==> config.mk <==
export PLATFORM = ihp-sg13g2
export DESIGN_NAME = regfile_read_arbiter
export DESIGN_NICKNAME = d
export VERILOG_FILES = /design/src/rtl/regfile_read_arbiter.sv
export SDC_FILE = /design/constraint.sdc
export NUM_CORES = 1
export LEC_CHECK = 0
export ABC_AREA = 1
export BUFFER_PORTS_ARGS = -buffer_cell sg13g2_buf_1
export CAP_MARGIN = 5
export CORE_ASPECT_RATIO = 1.5
export CORE_MARGIN = 20
export CORE_UTILIZATION = 40
export CTS_CLUSTER_DIAMETER = 80
export DETAILED_ROUTE_END_ITERATION = 8
export PLACE_DENSITY = 0.78
export SLEW_MARGIN = 20
export SYNTH_ARGS = -nofsm -noshare
export SYNTH_HDL_FRONTEND = slang
export SYNTH_SLANG_ARGS = --single-unit
==> constraint.sdc <==
create_clock -name clock -period 3.3 [get_ports clock]
set_input_delay 0.825 -clock clock [delete_from_list [all_inputs] [get_ports clock]]
set_output_delay 0.825 -clock clock [all_outputs]
set_load 0.05 [all_outputs]
==> src/rtl/regfile_read_arbiter.sv <==
// Round-robin sharing of the single register-file read port; grant/select are combinational, data returns registered 1 cycle later.
// Optional REGFILE_ARB_R0_ZERO_EN forces read data of address 0 to zero; port_hold blocks grants, never an in-flight response.
module regfile_read_arbiter #(
    parameter int IDW = 2,
    parameter int DW  = 32
) (
    input  logic                  clock,
    input  logic                  reset,
    input  logic [2**IDW-1:0]     req,
    input  logic [5*(2**IDW)-1:0] req_addr,
    input  logic                  port_hold,
    input  logic [DW-1:0]         port_data,
    output logic [4:0]            port_sel,
    output logic [2**IDW-1:0]     gnt,
    output logic                  rsp_valid,
    output logic [IDW-1:0]        rsp_id,
    output logic [DW-1:0]         rsp_data
);

    localparam int NREQ = 2**IDW;

    logic [IDW-1:0]  ptr_q, ptr_d;
    logic            rsp_valid_q;
    logic [IDW-1:0]  rsp_id_q;
    logic [DW-1:0]   rsp_data_q, rsp_data_d;

    logic [NREQ-1:0] elig;
    logic [NREQ-1:0] gnt_c;
    logic [4:0]      sel_c;
    logic [IDW-1:0]  win;
    logic [IDW-1:0]  idx;
    logic            found;

    // Scan starting at ptr; the IDW-bit add wraps the scan modulo NREQ.
    always_comb begin
        elig  = (reset || port_hold) ? '0 : req;
        found = 1'b0;
        win   = '0;
        idx   = '0;
        gnt_c = '0;
        sel_c = '0;
        for (int k = 0; k < NREQ; k++) begin
            idx = ptr_q + IDW'(k);
            if (!found && elig[idx]) begin
                found = 1'b1;
                win   = idx;
            end
        end
        if (found) begin
            gnt_c[win] = 1'b1;
            sel_c      = req_addr[5*int'(win) +: 5];
        end
    end

`ifdef REGFILE_ARB_R0_ZERO_EN
    assign rsp_data_d = (sel_c == 5'd0) ? '0 : port_data;
`else
    assign rsp_data_d = port_data;
`endif

    assign ptr_d = win + IDW'(1);

    always_ff @(posedge clock) begin
        if (reset) begin
            ptr_q       <= '0;
            rsp_valid_q <= 1'b0;
            rsp_id_q    <= '0;
            rsp_data_q  <= '0;
        end else if (found) begin
            ptr_q       <= ptr_d;
            rsp_valid_q <= 1'b1;
            rsp_id_q    <= win;
            rsp_data_q  <= rsp_data_d;
        end else begin
            rsp_valid_q <= 1'b0;
        end
    end

    assign gnt       = gnt_c;
    assign port_sel  = sel_c;
    assign rsp_valid = rsp_valid_q;
    assign rsp_id    = rsp_id_q;
    assign rsp_data  = rsp_data_q;

endmodule
After elaboration in Yosys (flattened, before gate mapping)

Index checks and enable logic that the tools add are counted.
Widths: inputs -> output; s select.

Bits in registers: 37
Output and inout bits: 44

Muxes and demuxes: 22
$add $sub $neg: 4
Order comparisons: 6
Shifts and indexed selects: 1
Multiply operators: 1
Reductions and logical operators: 8

Operators with widths:

| operator            | count |
|---|---|
| $shiftx 20x6->5     | 1 |
| $lt 2x3->1 const B  | 5 |
| $mux 1              | 10 |
| $bmux 1 s2          | 4 |
| $mux 2              | 4 |
| $mux 4              | 2 |
| $mul 3x2->5 const A | 1 |
| $mux 5              | 1 |
| $add 2x1->2 const B | 2 |
| $add 2x2->2 const B | 2 |
| $logic_and 1x1->1   | 4 |
| $logic_not 1->1     | 3 |
| $demux 1 s2         | 1 |
| $ge 2x1->1 const B  | 1 |
| $logic_or 1x1->1    | 1 |

Logic depth before layout (Yosys ltp)

Gate-level depths: netlist of run 1.

Depth after elaboration: 19
Depth in mapped cells: 15
Gate-level depth less buffers: 14

Least setup slack after synthesis of run 1

Ideal clock, no wire load.

Path type: input-to-output
Start: in reset
End: out port_sel[1]
Buffers on the path: 1
Data required time: 2.475 ns
Arrival time: 2.167 ns
Stages: 14
Path slack: 0.308 ns
Cell sequence: nor2_2 > buf_8 > nand3_1 > nand2_2 > nand2_1 > nand2_1 > nand2_2 > nand3_1 > nand2_2 > nor2_2 > nand2_1 > nand2_1 > nor2_1 > nor2b_1

Longest elaborated chain between the ends: 17
Elaborated cells between the ends (all ways): 27
Those cells by class: mul (1); shift (1); mux (18); reduce/logical (7)

RTL lines:

| item                         | line | text |
|---|---|---|
| from (decl)                  | 8    | `input logic reset,` |
| $logic_or 1x1->1 (*)         | 36   | `elig = (reset \|\| port_hold) ? '0 : req;` |
| $mux 4 (*)                   | 36   |  |
| $bmux 1 s2                   | 44   | `if (!found && elig[idx]) begin` |
| $mux 1 (implied by the code) | 44   |  |
| $mux 1                       | 44   |  |
| $logic_not 1->1              | 44   |  |
| $logic_and 1x1->1            | 44   |  |
| $mux 1                       | 44   |  |
| $logic_not 1->1              | 44   |  |
| $logic_and 1x1->1            | 44   |  |
| $mux 1                       | 44   |  |
| $logic_not 1->1              | 44   |  |
| $logic_and 1x1->1            | 44   |  |
| $mux 2                       | 44   |  |
| $mul 3x2->5                  | 51   | `sel_c = req_addr[5*int'(win) +: 5];` |
| $shiftx 20x6->5              | 51   |  |
| $mux 5 (*)                   | 49   | `if (found) begin` |
| to (decl)                    | 13   | `output logic [4:0] port_sel,` |

Every way passes the cells marked *; elsewhere a longest branch is shown, timed or not. The select of a mux whose other input is x is not followed.

Worst setup path in the final report of run 1

Ends and elaborated chain as after synthesis.

==> qor.yml, run 1 <==
use_metal2: 0.180
p_per_area_mw_per_mm2: 406
nets: 486
synth_top_cell_by_area: "dfrbpq_1"
antenna_found_initial: 0
place_area_mm2: 0.00479
cts.reportedPaths.clkPinSlew_ns: 0.04
start_kind: "input pin"
cp.arrival_ns: 2.28
vias_per_cell: 4.98
rsz0062_at_grt: "false"
drv_cap: 0
cts_buffer_depth: 2
design_area_mm2: 0.00494
drive_gt1_frac: 0.0701
cpMaxStageDelayCell: "buf_1"
syn_to_final_growth_pct: 31.3
tap-cell-count: 0
syn-mean-instance-area_um2: 13.9
drtPass1Iterations: 4
fin_crit_ns: 3.11
start_util: 0.422
post-route-util: 0.553
vias: 2130
cts_hold_buf: 0
cts_sinks: 37
rr_worst_depth: 12
htreeDepth: 3
rrSetupSlack_ns: 1.30
layout_common_cells: "buf_1, inv_1, nand2_1"
grt_pass1_wl_um: 13700
busiest_layer: "Metal2"
critPathMostFrequentCell: "nand2_2"
seq_area_frac_synth: 0.482
grt_max_degree: 9
slew_headroom: 0.905
hold_path_class: "reg2reg"
worst-slew-pin-transition_ns: 0.239
cp_slowest_stage_delay_ns: 0.21
final_common_cell: "buf_1"
finalHoldViolCount: 0
fmax_mhz: 322
r2r_start: "ptr_q[0]$_SDFFE_PP0P_"
grt_use_total: 0.0663
ioPinCount: 103
synth_top_area_share: 0.482
setup_violations: 0
nFillCells: 565
n_antenna_cell: 0
grt_pass1_vias: 2139
fin_worst_skew_ns: 0.00356
crit_path_end_kind: "output port"
wl_per_cell_um: 20.8
ir_drop_v: 0.00531
min_path_cells: 2
cts-root-buf: "buf_4"
cts_tree: "built"
cp_cell_sequence: "buf_1 > nor2_2 > buf_1 > nand3_1 > nand3_1 > nand2_2 > nand2_2 > nand2_2 > nand2_1 > nand2_2 > buf_2 > nor2_2 > nand2_1 > nand2_1 > nor2_1 > nor2b_1 > buf_1"
postCtsSetupRepairBufs: 0
drtIter0Drc: 109
design.core.area_mm2: 0.00893
holdPathEnd: "rsp_id[1]$_SDFFE_PP0P_"
yosysWarnings: 1
grtUsagemetal3: 0.0928
port_buffers: 102
syn_area_mm2: 0.00376
netlist-cell-type-count: 21
worstSkewPairLatency_ns: 0.22
crit_fanout: 8
die_w_um: 119
syn_inst: 270
use_metal4: 0.00270
yosys-top-cells-area: "dfrbpq_1, a21oi_1, nand2_1, o21ai_1, nand3_1"
die_h_um: 159
drv_fanout: 0
gp_congestion: 0.580
cp_top_family: "simple AND/OR/NAND/NOR gates"
period_share: 0.942
ys_ff_latch: 37
overflow: 0
reg2reg_to: "rsp_data[25]$_SDFFE_PP0P_"
drtAntennaViolNets: 0
drc_errors: 0
numCtsBuffers: 9
setup_tns_ns: 0
dieArea_mm2: 0.0189
slew_violations: 0
dpl.hpwl_um: 7660
cts-resized-gates: 0
criticalPathCategory: "in2out"
critPathBufInv: 4
total_power_mw: 2.00
min-delay-start: "rsp_id[1]$_SDFFE_PP0P_"
wirelength_um: 8920
power_leakage_nw: 260
core.rowCount: 30
required_ns: 2.47
status: "finished, final reports clean"
registers in the layout (all words and copies together), names as in the netlist:
register and flops:
ptr_q 2, rsp_data 32, rsp_id 2, rsp_valid 1
report_power, final:
part	internal [mW]	switching [mW]
Sequential	0.773	0.0482
Combinational	0.272	0.709
Clock	0.103	0.0994
per-layer routing:
layer	wire [µm]	vias up
Metal1	-	1177
Metal2	5140	904
Metal3	3540	49
Metal4	232	0
Metal5	0	-
logic make-up after synthesis:
| kind of cell | share of synthesized area |
|---|---|
| buffers and inverters | 0.102 |
| AO/OA/AOI/OAI | 0.176 |
| XOR/XNOR | 0.00386 |
| flip-flops | 0.482 |
| other | 0.00193 |
| AND/OR/NAND/NOR | 0.235 |
stage by stage:
stage               setup WS, ns  hold slack, ns  std cells
floorplan                  0.308           0.327        306
global placement           0.240           0.296        416
detailed placement         0.195           0.302        416
CTS                        0.189           0.315        428
global route              0.0318           0.329        428
finish                     0.192           0.312        428
worst max-delay path by stage:
stage | start | endpoint | slack [ns] | cells past startpoint
5_1_grt | reset | port_sel[1] | 0.03 | 17
3_3_place_gp | reset | port_sel[4] | 0.24 | 17
4_1_cts | reset | port_sel[4] | 0.19 | 16
3_5_place_dp | port_hold | port_sel[4] | 0.20 | 16
6_report | reset | port_sel[1] | 0.19 | 17
2_1_floorplan | reset | port_sel[1] | 0.31 | 14
cell usage after synthesis:
| cell type | number |
|---|---|
| a21oi_1 | 36 |
| a21oi_2 | 1 |
| a221oi_1 | 2 |
| and2_1 | 1 |
| buf_1 | 10 |
| buf_2 | 2 |
| buf_8 | 3 |
| dfrbpq_1 | 37 |
| inv_1 | 41 |
| nand2_1 | 40 |
| nand2_2 | 10 |
| nand3_1 | 30 |
| nand4_1 | 1 |
| nor2_1 | 10 |
| nor2_2 | 4 |
| nor2b_1 | 6 |
| nor2b_2 | 1 |
| nor3_1 | 1 |
| o21ai_1 | 32 |
| tiehi | 1 |
| xnor2_1 | 1 |
cell type report:
class	count	area, µm²	share of cell area
Sequential cell	37	1810	0.367
Multi-Input combinational cell	176	1560	0.315
Timing Repair Buffer	125	931	0.188
Tie cell	37	269	0.0544
Inverter	41	223	0.0452
Clock buffer	9	131	0.0264
Clock inverter	3	16.3	0.00331
worst register-to-register path, stage by stage, from the launching register on:
cell,delay [ns]
dfrbpq_1,0.27
inv_1,0.11
buf_1,0.15
nand3_1,0.08
nand2_1,0.09
nor2_1,0.11
nand2_1,0.24
buf_1,0.18
buf_1,0.15
buf_1,0.15
buf_1,0.16
o21ai_1,0.12
a21oi_1,0.05
Power figures use the tool's default switching activity.
==> run 2: changes to the inputs <==
--- a/config.mk
+++ b/config.mk
@@ -13,7 +13,7 @@
 export CORE_UTILIZATION = 40
 export CTS_CLUSTER_DIAMETER = 80
 export DETAILED_ROUTE_END_ITERATION = 8
-export PLACE_DENSITY = 0.78
+export PLACE_DENSITY = 0.69
 export SLEW_MARGIN = 20
 export SYNTH_ARGS = -nofsm -noshare
 export SYNTH_HDL_FRONTEND = slang
==> run 2 against run 1 <==
  * Flip-flop and latch count unchanged
  * Die area unchanged
  * Combinational power is 2% lower
  * Global-route usage about the same
  * Sequential power about the same
==> qor.yml, run 2 (synthesis gave the netlist of run 1 again) <==
swShare: 0.431
numCtsBuffers: 9
power_leakage_nw: 262
largest_reg_flops: 32
cts-root-buf: "buf_4"
grt_pass1_wl_um: 13400
port_buffers: 102
worstSkewPairLatency_ns: 0.22
cts_buffer_depth: 2
drtPass1Iterations: 4
slew_headroom: 0.898
die_h_um: 159
cts_tree: "built"
status: "finished, final reports clean"
wirelength_um: 8840
n_antenna_cell: 0
fin_worst_skew_ns: 0.00288
overflow: 0
period_share: 0.952
seqPwrFrac: 0.412
drv_cap: 0
start_util: 0.422
slew_violations: 0
gp_congestion: 0.525
drtIter0Drc: 74
pwr-share-clk: 0.102
fmax_mhz: 318
crit_path_end_kind: "output port"
drv_fanout: 0
die_w_um: 119
design.core.area_mm2: 0.00893
wl_per_cell_um: 20.8
pre_cts_ws_ns: 0.155
hold_slack_ns: 0.313
cts_sinks: 37
setup_violations: 0
nFillCells: 557
vias_per_cell: 4.89
grt_pass1_vias: 2064
finalHoldViolCount: 0
ioPinCount: 103
p_per_area_mw_per_mm2: 405
required_ns: 2.47
start_kind: "input pin"
worst_slack_ns: 0.158
hold_path_class: "reg2reg"
ir_drop_v: 0.00425
cp.arrival_ns: 2.32
combPwrFrac: 0.486
worst-slew-pin-transition_ns: 0.257
postCtsSetupRepairBufs: 0
setup_tns_ns: 0
drc_errors: 0
nets: 484
rsz0062_at_grt: "false"
vias: 2083
cts_hold_buf: 0
cts-resized-gates: 0
drtAntennaViolNets: 0
layout_common_cells: "buf_1, inv_1, nand2_1"
tap-cell-count: 0
criticalPathCategory: "in2out"
grt_use_total: 0.0661
crit_fanout: 8
htreeDepth: 3
dieArea_mm2: 0.0189
drive_gt1_frac: 0.0704
antenna_found_initial: 0
intPower_mw: 1.13
p_switching_mw: 0.857
grt_max_degree: 9
dpl.hpwl_um: 7540
fin_crit_ns: 3.14
syn_to_final_growth_pct: 30.5
core.rowCount: 30
cts.reportedPaths.clkPinSlew_ns: 0.04
final_common_cell: "buf_1"
## run 2: power by group through the flow
stage	sequential [mW]	clock [mW]	combinational, mW
floorplan	1.00	0	0.586
global placement	0.824	0	0.955
detailed placement	0.828	0	0.962
CTS	0.821	0.212	0.964
global route	0.830	0.230	1.05
finish	0.819	0.204	0.966
## run 2: final timing paths
kind | startpoint | endpoint | slack [ns] | cells after the start
hold / removal | rsp_id[1]$_SDFFE_PP0P_ | rsp_id[1]$_SDFFE_PP0P_ | 0.31 | 2
setup reg to reg | ptr_q[0]$_SDFFE_PP0P_ | rsp_data[10]$_SDFFE_PP0P_ | 1.63 | 10
setup / recovery | reset | port_sel[0] | 0.16 | 16
hold reg to reg | rsp_id[1]$_SDFFE_PP0P_ | rsp_id[1]$_SDFFE_PP0P_ | 0.31 | 2
## run 2: metal layers
metal   part of all wire  routed length, µm  GRT usage
Metal4             0.024                211          0
Metal2              0.60               5330      0.186
Metal3              0.37               3300     0.0892
Metal5                 0                  0          0
## run 2: through the flow
stage          total power, mW  cell area [µm²]  utilization  instances
6_report                  1.99             4910        0.550        426
5_1_grt                   2.11             4910        0.550        426
4_1_cts                   2.00             4910        0.550        426
3_5_place_dp              1.79             4760        0.533        414
3_3_place_gp              1.78             4760        0.533        414
2_1_floorplan             1.59             4020            -        306
## run 2: cell type report
| class | count | area (µm²) | area share |
|---|---|---|---|
| flip-flops and latches | 37 | 1810 | 0.369 |
| multi-input cells | 176 | 1560 | 0.317 |
| repair buffers | 123 | 902 | 0.184 |
| tie cells | 37 | 269 | 0.0547 |
| inverters | 41 | 223 | 0.0454 |
| clock buffers | 9 | 131 | 0.0266 |
| clock inverters | 3 | 16.3 | 0.00332 |
## run 2: worst max-delay path, cell delays in order
cell and delay, ns:
buf_1 0.07, nor2_2 0.11, buf_2 0.14, nand3_1 0.10, nand2_1 0.09, nand2_1 0.08, and2_1 0.09, nand2_2 0.04
nand2_1 0.06, nand2_2 0.06, buf_1 0.18, nand3_1 0.11, nand2_1 0.05, nor2_1 0.04, nor2b_1 0.05, buf_1 0.21
==> run 3: changes to the inputs <==
--- a/config.mk
+++ b/config.mk
@@ -8,10 +8,10 @@
 export ABC_AREA = 1
 export BUFFER_PORTS_ARGS = -buffer_cell sg13g2_buf_1
 export CAP_MARGIN = 5
-export CORE_ASPECT_RATIO = 1.5
 export CORE_MARGIN = 20
 export CORE_UTILIZATION = 40
 export CTS_CLUSTER_DIAMETER = 80
+export CTS_CLUSTER_SIZE = 4
 export DETAILED_ROUTE_END_ITERATION = 8
 export PLACE_DENSITY = 0.69
 export SLEW_MARGIN = 20
==> run 3 against run 2 <==
  * Clock skew down 0.0011 ns
  * First-iteration DRC count up 1.4%
  * Via count up 0.67%
  * Critical endpoint unchanged
  * Clock-buffer cell count unchanged
  * Clock power about the same
==> qor.yml, run 3 (synthesis gave the netlist of run 1 again) <==
cts_sinks: 37
vias_per_cell: 4.90
postCtsSetupRepairBufs: 0
ioPinCount: 103
layout_common_cells: "buf_1, inv_1, nand2_1"
dpl.hpwl_um: 7600
final_common_cell: "buf_1"
cp_cell_sequence: "buf_1 > nor2_2 > buf_2 > nand2_1 > nand2_1 > nand2_2 > nand2_2 > nor2_2 > nand2_2 > nand3_1 > nand2_2 > buf_1 > nand3_1 > nand2_1 > nor2_1 > nor2b_1 > buf_2"
worst-slew-pin-transition_ns: 0.243
antenna_found_initial: 0
finalHoldViolCount: 0
slew_headroom: 0.903
vias: 2097
gp_congestion: 0.619
drv_fanout: 0
power_leakage_nw: 252
crit_fanout: 8
period_share: 0.934
cpMaxStageDelayCell: "buf_1"
cp_top_family: "simple AND/OR/NAND/NOR gates"
grt_use_total: 0.0660
rsz0062_at_grt: "false"
cts.reportedPaths.clkPinSlew_ns: 0.04
grt_pass1_vias: 2126
overflow: 0
critPathMostFrequentCell: "nand2_2"
drc_errors: 0
criticalPathCategory: "in2out"
grt_pass1_wl_um: 13900
start_kind: "input pin"
cp.arrival_ns: 2.26
port_buffers: 102
numCtsBuffers: 9
drv_cap: 0
setup_tns_ns: 0
syn_to_final_growth_pct: 31.0
ir_drop_v: 0.00420
tap-cell-count: 0
core.rowCount: 24
grt_max_degree: 9
wl_per_cell_um: 21.0
design.core.area_mm2: 0.00875
dieArea_mm2: 0.0188
drtPass1Iterations: 4
drtIter0Drc: 75
die_w_um: 137
critPathBufInv: 4
cp_slowest_stage_delay_ns: 0.16
nFillCells: 538
start_util: 0.430
status: "finished, final reports clean"
cts_buffer_depth: 2
nets: 486
wirelength_um: 9000
slew_violations: 0
die_h_um: 137
crit_path_end_kind: "output port"
cts-root-buf: "buf_4"
fmax_mhz: 325
drive_gt1_frac: 0.0724
hold_slack_ns: 0.302
drtAntennaViolNets: 0
setup_violations: 0
htreeDepth: 3
n_antenna_cell: 0
hold_path_class: "reg2reg"
p_per_area_mw_per_mm2: 405
fin_crit_ns: 3.08
worstSkewPairLatency_ns: 0.22
cts_tree: "built"
largest_reg_flops: 32
required_ns: 2.47
fin_worst_skew_ns: 0.00181
-- run 3: cell count changes in the layout (fill, tap and decap cells not counted), sizes merged --
| cell | previous run | this run |
|---|---|---|
| buf | 132 | 134 |
-- run 3: what timing repair did --
item | 4_1_cts | 5_1_grt
endpoints found under the setup margin | 0 | 5
resized for setup | 0 | 6
endpoints found under the hold margin | 0 | 0
hold buffers | 0 | 0
-- run 3: final cells by class --
type	count	area (µm²)	area share
clock buffer	9	131	0.0265
clock inverter	3	16.3	0.00331
inverter	41	223	0.0453
multi-input combinational	176	1560	0.316
sequential	37	1810	0.368
tie	37	269	0.0545
timing repair buffer	125	918	0.186
-- run 3: through the flow --
step           cell area, µm²  setup slack [ns]  std cells   util  power (mW)
2_1_floorplan            4020             0.308        306      -        1.59
3_3_place_gp             4770             0.185        416  0.545        1.77
3_5_place_dp             4770             0.129        416  0.545        1.79
4_1_cts                  4920             0.128        428  0.562        2.00
5_1_grt                  4930            0.0268        428  0.563        2.11
6_report                 4930             0.219        428  0.563        2.00
-- run 3: power breakdown --
part	internal, mW	switching (mW)	total [mW]
combinational	0.259	0.710	0.969
clock	0.103	0.104	0.207
sequential	0.773	0.0461	0.819
-- run 3: path summary, 6_finish.rpt --
check	start	end	slack [ns]	depth (start not counted)
worst max register to register	ptr_q[0]$_SDFFE_PP0P_	rsp_data[4]$_SDFFE_PP0P_	1.19	13
worst min register to register	rsp_id[0]$_SDFFE_PP0P_	rsp_id[0]$_SDFFE_PP0P_	0.30	2
worst min-delay path	rsp_id[0]$_SDFFE_PP0P_	rsp_id[0]$_SDFFE_PP0P_	0.30	2
worst max-delay path	reset	port_sel[0]	0.22	17
-- run 3: per-layer routing --
metal / vias up / global-route usage / routed length, µm
Metal5: - / 0 / 0
Metal4: 0 / 0 / 42
Metal3: 12 / 0.112 / 4430
Metal2: 905 / 0.157 / 4530
Metal1: 1180 / - / -
-- run 3: worst register-to-register path: cells and delay by family (launching register included) --
family | cells | stage delay [ns]
buffers and inverters | 7 | 1.22
DFF | 1 | 0.24
and+or+nand+nor | 4 | 0.38
AOI/OAI and AO/OA | 2 | 0.15
